## src/rtl/operand_aligner_if.sv

```systemverilog
// Operand/result bundle for operand_aligner: an accept-side handshake carrying
// the two operands and a result-side handshake carrying the aligned pair.
interface operand_aligner_if #(
  parameter int EXP_W = 8,
  parameter int MAN_W = 28
);
  logic             in_valid;
  logic             in_ready;
  logic [EXP_W-1:0] exp_A;
  logic [EXP_W-1:0] exp_B;
  logic [MAN_W-1:0] mantis_A;
  logic [MAN_W-1:0] mantis_B;
  logic             out_valid;
  logic             out_ready;
  logic [EXP_W-1:0] exp_out;
  logic [MAN_W-1:0] mantis_big;
  logic [MAN_W-1:0] mantis_aligned;
  logic             swapped;

  modport master (
    output in_valid, exp_A, exp_B, mantis_A, mantis_B, out_ready,
    input  in_ready, out_valid, exp_out, mantis_big, mantis_aligned, swapped
  );

  modport slave (
    input  in_valid, exp_A, exp_B, mantis_A, mantis_B, out_ready,
    output in_ready, out_valid, exp_out, mantis_big, mantis_aligned, swapped
  );
endinterface

```

## src/rtl/operand_aligner.sv

```systemverilog
// Multi-cycle exponent aligner: picks the larger operand and right-shifts the smaller
// mantissa by the exponent difference, STEP bits per cycle. Macro OPERAND_ALIGNER_STICKY_EN adds a sticky bit.
module operand_aligner #(
  parameter int EXP_W = 8,
  parameter int MAN_W = 28,
  parameter int STEP  = 4
) (
  input  logic               clk,
  input  logic               rst,
  operand_aligner_if.slave   bus,
  output logic [1:0]         dbg_state
);

  typedef enum logic [1:0] {
    IDLE  = 2'd0,
    SHIFT = 2'd1,
    DONE  = 2'd2
  } state_t;

  localparam logic [EXP_W-1:0] STEP_E = EXP_W'(STEP);

  state_t           state_q, state_d;
  logic [EXP_W-1:0] rem_q, rem_d;
  logic [MAN_W-1:0] work_q, work_d;
  logic [EXP_W-1:0] exp_q, exp_d;
  logic [MAN_W-1:0] big_q, big_d;
  logic             swp_q, swp_d;

  logic             b_big;
  logic [EXP_W-1:0] exp_big, exp_small, diff, sh;
  logic [MAN_W-1:0] man_big, man_small, sat_val, step_res;

  // Operand selection: B wins on larger exponent, or equal exponent and larger mantissa.
  always_comb begin
    b_big     = (bus.exp_B > bus.exp_A) ||
                ((bus.exp_B == bus.exp_A) && (bus.mantis_B > bus.mantis_A));
    exp_big   = b_big ? bus.exp_B    : bus.exp_A;
    exp_small = b_big ? bus.exp_A    : bus.exp_B;
    man_big   = b_big ? bus.mantis_B : bus.mantis_A;
    man_small = b_big ? bus.mantis_A : bus.mantis_B;
    diff      = exp_big - exp_small;
`ifdef OPERAND_ALIGNER_STICKY_EN
    sat_val   = {{(MAN_W-1){1'b0}}, |man_small};
`else
    sat_val   = '0;
`endif
  end

  // One shift step of min(STEP, remaining) bits.
  always_comb begin
    sh       = (rem_q > STEP_E) ? STEP_E : rem_q;
    step_res = work_q >> sh;
`ifdef OPERAND_ALIGNER_STICKY_EN
    step_res[0] = step_res[0] | (|(work_q & ~({MAN_W{1'b1}} << sh)));
`endif
  end

  // Handshakes: a transfer happens on a rising edge where valid and ready are both 1;
  // the producer holds its payload while valid is 1 and ready is 0.
  always_comb begin
    state_d = state_q;
    rem_d   = rem_q;
    work_d  = work_q;
    exp_d   = exp_q;
    big_d   = big_q;
    swp_d   = swp_q;
    case (state_q)
      IDLE: begin
        if (bus.in_valid) begin
          exp_d = exp_big;
          big_d = man_big;
          swp_d = b_big;
          if (diff == '0) begin
            work_d  = man_small;
            rem_d   = '0;
            state_d = DONE;
          end else if (32'(diff) >= MAN_W) begin
            work_d  = sat_val;
            rem_d   = '0;
            state_d = DONE;
          end else begin
            work_d  = man_small;
            rem_d   = diff;
            state_d = SHIFT;
          end
        end
      end
      SHIFT: begin
        work_d = step_res;
        rem_d  = rem_q - sh;
        if (rem_q == sh) state_d = DONE;
      end
      DONE: begin
        if (bus.out_ready) state_d = IDLE;
      end
      default: state_d = IDLE;
    endcase
  end

  always_ff @(posedge clk) begin
    if (rst) begin
      state_q <= IDLE;
      rem_q   <= '0;
      work_q  <= '0;
      exp_q   <= '0;
      big_q   <= '0;
      swp_q   <= 1'b0;
    end else begin
      state_q <= state_d;
      rem_q   <= rem_d;
      work_q  <= work_d;
      exp_q   <= exp_d;
      big_q   <= big_d;
      swp_q   <= swp_d;
    end
  end

  assign bus.in_ready       = (state_q == IDLE) && !rst;
  assign bus.out_valid      = (state_q == DONE);
  assign bus.exp_out        = exp_q;
  assign bus.mantis_big     = big_q;
  assign bus.mantis_aligned = work_q;
  assign bus.swapped        = swp_q;
  assign dbg_state          = state_q;

endmodule

```

## src/flat_wrapper.sv

```systemverilog
// flat-port wrapper written by rule: the top's interface ports become plain ports
module operand_aligner_flat 
#(
  parameter int EXP_W = 8,
  parameter int MAN_W = 28,
  parameter int STEP  = 4
)
  (clk, rst, dbg_state, bus_in_valid, bus_exp_A, bus_exp_B, bus_mantis_A, bus_mantis_B, bus_out_ready, bus_in_ready, bus_out_valid, bus_exp_out, bus_mantis_big, bus_mantis_aligned, bus_swapped);
  operand_aligner_if #(.EXP_W(EXP_W), .MAN_W(MAN_W)) bus_i ();
  input  logic clk;
  input  logic rst;
  output logic [1:0] dbg_state;
  input wire logic [$bits(bus_i.in_valid)-1:0] bus_in_valid;
  input wire logic [$bits(bus_i.exp_A)-1:0] bus_exp_A;
  input wire logic [$bits(bus_i.exp_B)-1:0] bus_exp_B;
  input wire logic [$bits(bus_i.mantis_A)-1:0] bus_mantis_A;
  input wire logic [$bits(bus_i.mantis_B)-1:0] bus_mantis_B;
  input wire logic [$bits(bus_i.out_ready)-1:0] bus_out_ready;
  output wire logic [$bits(bus_i.in_ready)-1:0] bus_in_ready;
  output wire logic [$bits(bus_i.out_valid)-1:0] bus_out_valid;
  output wire logic [$bits(bus_i.exp_out)-1:0] bus_exp_out;
  output wire logic [$bits(bus_i.mantis_big)-1:0] bus_mantis_big;
  output wire logic [$bits(bus_i.mantis_aligned)-1:0] bus_mantis_aligned;
  output wire logic [$bits(bus_i.swapped)-1:0] bus_swapped;
  assign bus_i.in_valid = bus_in_valid;
  assign bus_i.exp_A = bus_exp_A;
  assign bus_i.exp_B = bus_exp_B;
  assign bus_i.mantis_A = bus_mantis_A;
  assign bus_i.mantis_B = bus_mantis_B;
  assign bus_i.out_ready = bus_out_ready;
  assign bus_in_ready = bus_i.in_ready;
  assign bus_out_valid = bus_i.out_valid;
  assign bus_exp_out = bus_i.exp_out;
  assign bus_mantis_big = bus_i.mantis_big;
  assign bus_mantis_aligned = bus_i.mantis_aligned;
  assign bus_swapped = bus_i.swapped;
  operand_aligner #(.EXP_W(EXP_W), .MAN_W(MAN_W), .STEP(STEP)) u_core (.clk(clk), .rst(rst), .bus(bus_i), .dbg_state(dbg_state));
endmodule
```

## config.mk

```make
export PLATFORM = asap7
export DESIGN_NAME = operand_aligner_flat
export DESIGN_NICKNAME = d
export VERILOG_FILES = /design/src/rtl/operand_aligner_if.sv /design/src/rtl/operand_aligner.sv /design/src/flat_wrapper.sv
export SDC_FILE = /design/constraint.sdc
export NUM_CORES = 1
export LEC_CHECK = 0
export BUFFER_PORTS_ARGS = -buffer_cell BUFx4_ASAP7_75t_R
export CAP_MARGIN = 20
export CORE_UTILIZATION = 50
export CORNER = BC
export DETAILED_ROUTE_END_ITERATION = 8
export PLACE_DENSITY = 0.71
export SLEW_MARGIN = 20
export SYNTH_ARGS = -nofsm -noshare
export SYNTH_HDL_FRONTEND = slang
export SYNTH_SLANG_ARGS = --single-unit
```

## constraint.sdc

```tcl
# times in ps, capacitances in fF
create_clock -name clk -period 491 [get_ports clk]
set_clock_uncertainty 15 [all_clocks]
set_input_delay 0 -clock clk [delete_from_list [all_inputs] [get_ports clk]]
set_output_delay 0 -clock clk [all_outputs]
set_load 10 [all_outputs]
```

==> flow_summary.toml, run 1 <==
[critical_path]
cpMaxStageDelayCell = "BUFx3"
required_ps = 516
crit_family = "buffers and inverters"
reg2reg_to = "u_core.bus.mantis_aligned[14]"
r2r.worst_path.cells = 9
max_stage_delay_ps = 41
crit_start = "bus_exp_A[4]"
path_buf_inv = 7
r2r-start = "u_core.rem_q[4]"
arrival_ps = 400
crit_chain = "BUFx2 > BUFx4 > XNOR2x1 > AND4x2 > OAI21x1 > AO21x2 > AND2x2 > BUFx3 > NAND2x2 > BUFx6f > NAND2x1 > BUFx2 > OA211x2 > BUFx2 > AOI211x1 > BUFx2"
cp-end-kind = "flop"
start_kind = "input pin"
cpMostUsedCell = "BUFx2"
r2r_slack_ps = 173
critical_path_class = "input pin to flop"
cp_max_fo = 68

[routing]
wirelength_um = 2930
routed_via_density = 7.561
drc_errors = 0
post_drt_wl_per_cell_um = 2.220
drtPass1Iterations = 4
final_antenna_net_count = 0
drtIter0Drc = 234
vias = 9981

[clock_tree]
htree_levels = 3
cts_buffers = 9
cts_sinks = 75
clock_latency_ps = 49
clk_pin_slew_ps = 20
clk_path_buf_depth = 2
cts-root-buf = "BUFx4"
cts_tree = "built"
post_cts_resized = 0
post_cts.repair.setup_buffers = 0

[hold_path]
holdPathStages = 5
holdPathEnd = "u_core.bus.mantis_aligned[11]"
min_from = "bus_mantis_B[11]"
hold_path_class = "input pin to flop"

[timing]
rsz0062_at_grt = "no"
setup_tns_ps = 0
timing.hold.ws_ps = 2.236
setup_viol = 0
max_clock_freq_mhz = 2667
finalMaxSlewViolations = 0
period_share_pct = 76.38
slew_headroom_pct = 34.34
finalHoldViolCount = 0
worstMarginPinSlew_ps = 210.1
min_period_ps = 375.0
fin_ws_ps = 116.0

[logic_synthesis]
synth_area_um2 = 102.1
synth_fp_nets = 965
syn_area_per_cell_um2 = 0.1149
async_reset_ff_share_pct = 0
yosysSeqAreaShare_pct = 21.42
synth_seq_cells = 75
synth_cells = 889
synthFlopType = "DFFHQNx1"
yosys_warnings = 1
synth_cell_types = 45

[finish]
final_cell_mix = "BUFx2, BUFx4, INVx1, AO21x1, NAND2x1"
area_delta_synth_final_pct = 30.83
nNetsFinal = 1287
n_antenna_cell = 0
layout.cells.most_common = "BUFx2"
nFillCells = 1059
layout-drive-gt1-share_pct = 52.63

[place]
place_congestion = 0.6093
dpl_worst_slack_ps = 102.9
dp_hpwl_um = 1982
port_buffers = 144

[die]
pin_count = 145
coreArea_um2 = 200.2
die_h_um = 16.29
initial_utilization_pct = 51.02
placement_rows = 52
dieArea_um2 = 265.4
chipWidth_um = 16.29

[grt]
busiest_layer = "M2"
grt_pass1_vias = 9099
grt_start_max_net_pins = 69
grtUsagem4_pct = 3.467
grt_usage_pct = 13.27
grt_pass1_wl_um = 4552
grt_overflow = 0
use_m2_pct = 30.92
m3_usage_pct = 26.35

[power_and_ir_drop]
vdd_drop_max_mv = 2.841
p_leak_uw = 0.08516
p_total_uw = 1090
power_density_nw_per_um2 = 8158

[flow_run]
cap_violations = 0

[status]
status = "completed"
-- registers in the layout, indices dropped and copies added, names as in the netlist --
signal,cells
u_core.bus.swapped,1
u_core.bus.exp_out,8
u_core.bus.mantis_aligned,28
u_core.bus.mantis_big,28
u_core.rem_q,8
u_core.dbg_state,2
-- cell families after synthesis --
group	count (synthesis)	synth area share, %
simple gates	243	21.96
buf+inv	184	9.894
compound gates	345	40.33
flops	75	21.42
xor+xnor	32	5.111
fa+ha+maj	10	1.285
-- Yosys cell counts (3+ instances only) --
cell type / instances / area, um2
AND2x2: 52 / 4.549
AND3x1: 61 / 5.336
AND4x1: 8 / 0.8165
AO21x1: 95 / 8.311
AO221x1: 27 / 3.937
AO22x1: 7 / 0.9185
AO31x2: 5 / 1.166
AO32x1: 3 / 0.3499
AO32x2: 15 / 1.968
AOI211x1: 35 / 6.124
AOI21x1: 11 / 1.283
AOI22x1: 3 / 0.4374
BUFx2: 51 / 3.718
BUFx6f: 4 / 0.5832
DFFHQNx1: 75 / 21.87
INVx1: 126 / 5.511
MAJx2: 10 / 1.312
NAND2x1: 82 / 7.173
NAND3x1: 6 / 0.9623
NOR2x1: 4 / 0.3499
OA211x2: 54 / 6.299
OA21x2: 71 / 7.246
OA31x2: 5 / 1.094
OAI21x1: 5 / 0.5832
OR3x1: 16 / 1.400
OR3x2: 3 / 0.3062
OR4x1: 4 / 0.4082
XNOR2x1: 6 / 1.050
XNOR2x2: 19 / 3.047
XOR2x2: 7 / 1.123
-- routing by layer --
| metal | wire length [um] | part of all wire [%] |
|---|---|---|
| M2 | 1062 | 36 |
| M7 | 0 | 0 |
| M6 | 0 | 0 |
| M5 | 101 | 3.4 |
| M4 | 374 | 13 |
| M3 | 1392 | 48 |
-- power by group --
part | total, uW | leakage, uW | internal [uW] | switching, uW
Sequential | 303 | 0.0121 | 279 | 23.5
Combinational | 627 | 0.0718 | 284 | 342
Clock | 161 | 0.00128 | 66.9 | 93.8
-- per-stage QoR --
stage | util (%) | area (um2) | instances
3_5_place_dp | 57.98 | 116.0 | 1086
3_3_place_gp | 57.98 | 116.0 | 1086
6_report | 66.75 | 133.6 | 1320
4_1_cts | 66.75 | 133.6 | 1320
5_1_grt | 66.75 | 133.6 | 1320
2_1_floorplan | - | 102.1 | 889
-- worst max-delay path by stage --
| stage | end | slack [ps] | depth (start not counted) |
|---|---|---|---|
| CTS | u_core.bus.mantis_big[4] | 135 | 16 |
| global placement | u_core.bus.mantis_aligned[18] | 108 | 13 |
| finish | u_core.bus.mantis_big[4] | 116 | 16 |
| detailed placement | u_core.bus.mantis_aligned[16] | 103 | 13 |
| floorplan | u_core.bus.mantis_aligned[10] | 169 | 14 |
| global route | u_core.bus.mantis_big[4] | 112 | 16 |
-- repair_timing --
action                                 in CTS  in global routing
setup endpoints to repair                   0                  0
hold buffers                              218                  0
endpoints found under the hold margin      70                  0
-- area by class of cell --
| cell class | instances | area [um2] | share of cell area, % |
|---|---|---|---|
| inverters | 126 | 5.511 | 4.125 |
| multi-input cells | 630 | 70.20 | 52.55 |
| clock buffers | 11 | 1.225 | 0.9167 |
| flip-flops and latches | 75 | 21.87 | 16.37 |
| clock inverters | 5 | 0.4374 | 0.3274 |
| repair buffers | 369 | 31.32 | 23.44 |
| well taps | 104 | 3.033 | 2.270 |
-- worst min-delay path: stages --
cell and delay, ps:
BUFx2 10, BUFx4 19, AND3x1 12, AO21x1 15, AO32x2 22
Note: power is estimated with default switching activity, not from simulation.
==> inputs of run 2 (changes only) <==
ABC_AREA = 1   (was not set)
PLACE_DENSITY = 0.7   (was 0.71)
clock period = 380 ps   (was 491 ps; I/O delays follow)
==> run 2 against run 1 <==
Effect of this change: synthesized area up 19%; first-iteration DRC count down 26%; worst hold slack worse by 0.51 ps; worst setup slack got worse by 93 ps; non-clock buffer count is 29 higher; synthesized cell count is 25% higher; critical path depth rose by 9; core utilization shrank 1.2 points; die area up 17%; power is 49% higher; critical path type unchanged; largest cell class unchanged; largest power group unchanged; highest routed layer unchanged.
==> flow_summary.toml, run 2 <==
[status]
status = "completed"

[routing]
final_antenna_net_count = 0
post_drt_wl_per_cell_um = 1.941
wirelength_um = 3068
m2_length_um = 1191
wl_m3_um = 1492
drtIter0Drc = 173
drc_errors = 0
routed_via_density = 6.761
vias = 10690
wl_m4_um = 297
dr.max_layer_used = "M5"
drtPass1Iterations = 4

[grt]
grt_pass1_vias = 10080
grt_usage_pct = 12.18
grt_overflow = 0
grt_pass1_wl_um = 4875
grt_start_max_net_pins = 86

[clock_tree]
clk_pin_slew_ps = 20
clk_path_buf_depth = 2
cts_tree = "built"
cts_buffers = 9
post_cts_resized = 0
clock_latency_ps = 50
cts_sinks = 75
postCtsHoldBufs = 226
cts-root-buf = "BUFx4"
htree_levels = 3
post_cts.repair.setup_buffers = 0

[critical_path]
critical_path_class = "input pin to flop"
start_kind = "input pin"
required_ps = 407
cp_max_fo = 8
cp-end-kind = "flop"
arrival_ps = 384

[die]
dieArea_um2 = 310.1
die_h_um = 17.61
pin_count = 145
coreArea_um2 = 239.3
placement_rows = 57
initial_utilization_pct = 50.90
chipWidth_um = 17.61

[place]
place_congestion = 0.5845
port_buffers = 144
dp_hpwl_um = 2199

[power_and_ir_drop]
power_density_nw_per_um2 = 10380
p_total_uw = 1629
p_leak_uw = 0.1001
vdd_drop_max_mv = 3.870

[finish]
regArea_um2 = 21.87
nNetsFinal = 1538
n_antenna_cell = 0
multiInputGateArea_um2 = 86.58
final_cell_mix = "BUFx2, INVx1, BUFx4, AO21x1, NAND2x1"
layout-drive-gt1-share_pct = 41.85
layout.cells.most_common = "BUFx2"
area_delta_synth_final_pct = 28.76
nFillCells = 1276

[logic_synthesis]
synth_fp_nets = 1190
synth-compound-area-share_pct = 33.81
synth_comb_area_leader = "compound AO/OA/AOI/OAI gates"
async_reset_ff_share_pct = 0
synthFlopType = "DFFHQNx1"
synth_xor_area_share_pct = 7.025
yosysSeqAreaShare_pct = 17.95
synthTopCellsByArea = "DFFHQNx1, AOI21x1, AO21x1, NAND2x1, NOR2x1"
synth-adder-area-share_pct = 0
yosys-top-cells-count = "INVx1, AO21x1, NAND2x1"
yosysMostFrequentCell = "INVx1"
synth_area_um2 = 121.8
synth_cells = 1114
yosys_warnings = 1
synth-simple-area-share_pct = 30.23
yosysTopAreaCellShare_pct = 17.95
synth_cell_types = 37
synth_seq_cells = 75
synth_top_cell_by_area = "DFFHQNx1"
syn_area_per_cell_um2 = 0.1094

[timing]
rsz0062_at_grt = "no"
period_share_pct = 93.98
setup_viol = 0
slew_headroom_pct = 42.24
setup_tns_ps = 0
worstMarginPinSlew_ps = 184.8
min_period_ps = 357.1
max_clock_freq_mhz = 2800
finalMaxSlewViolations = 0
finalHoldViolCount = 0

[hold_path]
hold_path_class = "input pin to flop"

[flow_run]
cap_violations = 0
run 2: cell count changes in the layout (fill, tap and decap cells not counted), moves of 33 or more:
cell,change
AND2x2,-40
AND3x1,-53
AO21x1,+42
AOI211x1,-33
AOI21x1,+93
INVx1,+50
NAND2x1,+52
NOR2x1,+115
OAI21x1,+46
run 2: worst max-delay path, stage by stage:
cell and delay (ps):
BUFx2 11, BUFx4 18, BUFx2 14, INVx2 6, NAND2x1 15, NAND2x2 18, NOR2x2 14, AND2x4 20
INVx2 7, NOR2x2 9, AOI21x1 29, INVx4 19, NAND2x2 24, NOR2x1 13, NOR2x1 10, AOI21x1 14
OAI21x1 12, NOR2x1 14, OAI21x1 15, NOR2x2 19, INVx6 14, BUFx3 22, NAND3x1 11, AOI21x1 10
BUFx2 14
run 2: final cells by class:
| cell class | count | share of cell area [%] |
|---|---|---|
| clock buffer | 12 | 1.218 |
| timing repair buffer | 398 | 21.81 |
| tap | 114 | 2.119 |
| clock inverter | 4 | 0.3904 |
| multi-input combinational | 792 | 55.19 |
| inverter | 186 | 5.335 |
| sequential | 75 | 13.94 |
run 2: path summary, 6_finish.rpt:
check,from,to,slack (ps),cells past startpoint
min reg2reg,u_core.rem_q[7],u_core.rem_q[7],28,2
max reg2reg,u_core.dbg_state[0],u_core.bus.mantis_big[11],94,8
min,bus_mantis_B[26],u_core.bus.mantis_aligned[26],2,5
max,bus_exp_A[4],u_core.bus.mantis_aligned[27],23,25
run 2: layer usage:
metal | vias to the layer above | track usage [%]
M7 | - | 0
M6 | 0 | 0
M5 | 0 | 2.540
M4 | 89 | 2.339
M3 | 574 | 25.00
M2 | 5736 | 29.09
M1 | 4290 | -
run 2: cells by family (layout without fill, tap and decap cells):
family	count (synthesis)	after routing
compound gates	390	390
simple gates	349	349
buf+inv	247	600
flops	75	75
xor+xnor	53	53
run 2: through the flow:
step | cells | hold slack [ps] | utilization [%] | instance area, um2 | setup slack [ps]
finish | 1581 | 1.728 | 65.54 | 156.9 | 22.87
global route | 1581 | 0.7077 | 65.54 | 156.9 | 12.07
CTS | 1581 | 0.06170 | 65.54 | 156.9 | 29.54
detailed placement | 1339 | 13.01 | 57.60 | 137.9 | 0.3609
global placement | 1339 | 12.29 | 57.60 | 137.9 | 6.822
floorplan | 1114 | -4.631 | - | 121.8 | 27.15
run 2: power by group:
| group | internal [uW] | switching [uW] | total (uW) | leakage (uW) |
|---|---|---|---|---|
| registers | 352 | 27.7 | 380 | 0.0122 |
| clock network | 141 | 129 | 270 | 0.00201 |
| logic | 405 | 573 | 978 | 0.0859 |
==> inputs of run 3 (changes only) <==
SETUP_SLACK_MARGIN = 50.0   (was not set)
==> run 3 against run 2 <==
Effect of this change: core utilization shrank 0.12 points; clock power fell by 7.4%; routed wire length is 2.3% lower; die area unchanged; combinational power up 1%; critical path depth is 7 lower; critical path type unchanged; largest power group unchanged.
==> flow_summary.toml, run 3 (same netlist as run 2, synthesis figures left out) <==
[critical_path]
crit_start = "bus_exp_B[4]"
cp_max_fo = 80
required_ps = 406
cp-end-kind = "flop"
r2r.worst_path.cells = 6
arrival_ps = 347
critical_path_class = "input pin to flop"
r2r-start = "u_core.dbg_state[0]"
start_kind = "input pin"

[routing]
drtPass1Iterations = 4
wirelength_um = 2996
drtIter0Drc = 121
drc_errors = 0
vias = 10570
post_drt_wl_per_cell_um = 1.913
final_antenna_net_count = 0
routed_via_density = 6.749

[hold_path]
hold_path_class = "input pin to flop"
holdPathStages = 7
min_from = "bus_mantis_B[26]"

[grt]
grt_overflow = 0
grt_start_max_net_pins = 81
grt_usage_pct = 11.81
grt_pass1_wl_um = 4745
grt_pass1_vias = 9805

[finish]
layout.cells.most_common = "BUFx2"
nNetsFinal = 1523
n_antenna_cell = 0
layout-drive-gt1-share_pct = 42.29
multiInputGateArea_um2 = 87.42
nFillCells = 1324
regArea_um2 = 21.87
final_cell_mix = "BUFx2, INVx1, BUFx4, AO21x1, NAND2x1"
final_area_um2 = 156.6
area_delta_synth_final_pct = 28.52
final_core_util_pct = 65.42

[timing]
rsz0062_at_grt = "no"
worstMarginPinSlew_ps = 183.3
max_clock_freq_mhz = 3115
finalMaxSlewViolations = 0
min_period_ps = 321.0
setup_viol = 0
finalHoldViolCount = 0
period_share_pct = 84.48
timing.hold.ws_ps = 1.925
setup_tns_ps = 0
slew_headroom_pct = 42.73

[clock_tree]
clk_path_buf_depth = 2
cts-root-buf = "BUFx4"
clock_latency_ps = 51
htree_levels = 3
clk_pin_slew_ps = 21
cts_buffers = 9
cts_tree = "built"
cts_sinks = 75

[die]
chipWidth_um = 17.61
pin_count = 145
coreArea_um2 = 239.3
die_h_um = 17.61
dieArea_um2 = 310.1
placement_rows = 57
initial_utilization_pct = 50.90

[flow_run]
cap_violations = 0

[status]
status = "completed"

[power_and_ir_drop]
power_density_nw_per_um2 = 10360
p_total_uw = 1623
vdd_drop_max_mv = 3.688
p_leak_uw = 0.1007

[place]
dp_hpwl_um = 2185
dpl-instance-area_um2 = 138.5
port_buffers = 144
place_congestion = 0.5682
==> run 3: power breakdown <==
group / leakage (uW) / total (uW) / switching (uW) / internal [uW]
sequential: 0.0122 / 381 / 28.8 / 352
clock: 0.00176 / 250 / 130 / 120
combinational: 0.0868 / 992 / 577 / 415
==> run 3: final timing paths <==
path / end / slack, ps
worst min-delay path: u_core.bus.mantis_big[26] / 2
worst max-delay path: u_core.bus.mantis_big[6] / 59
worst max register to register: u_core.bus.mantis_aligned[11] / 101
worst min register to register: u_core.rem_q[7] / 28
==> run 3: layout make-up <==
| class | count | area share (%) |
|---|---|---|
| multi-input combinational | 792 | 55.83 |
| timing repair buffer | 383 | 21.26 |
| sequential | 75 | 13.97 |
| inverter | 186 | 5.485 |
| tap | 114 | 2.123 |
| clock buffer | 11 | 1.015 |
| clock inverter | 5 | 0.3166 |
==> run 3: what timing repair did <==
action,CTS,global route
endpoints found under the hold margin,74,0
setup endpoints to repair,0,9
hold buffers,209,0
gates resized for setup,0,3
setup buffers,0,5
==> run 3: stage by stage <==
step / worst slack (ps) / cells
floorplan: 37.42 / 1114
global placement: 10.38 / 1336
detailed placement: 7.226 / 1336
CTS: 53.25 / 1561
global route: 49.25 / 1566
finish: 58.97 / 1566
==> run 3: routing by layer <==
layer  routed length [um]  global-route usage (%)
M7                      0                       0
M6                      0                       0
M5                     97                   2.791
M4                    306                   3.093
M3                   1398                   22.83
M2                   1194                   28.86
==> run 3: worst max-delay path: stages <==
cell and delay [ps]:
BUFx2 11, BUFx4 20, INVx2 9, NAND2x2 9, NAND2x2 17, NOR2x2 16, AND2x4 20, INVx3 6
NOR2x2 8, AOI21x1 17, INVx4 15, NAND2x2 20, BUFx6f 24, OA21x2 37, OA21x2 16, BUFx2 13
AO21x1 10, AND2x2 14
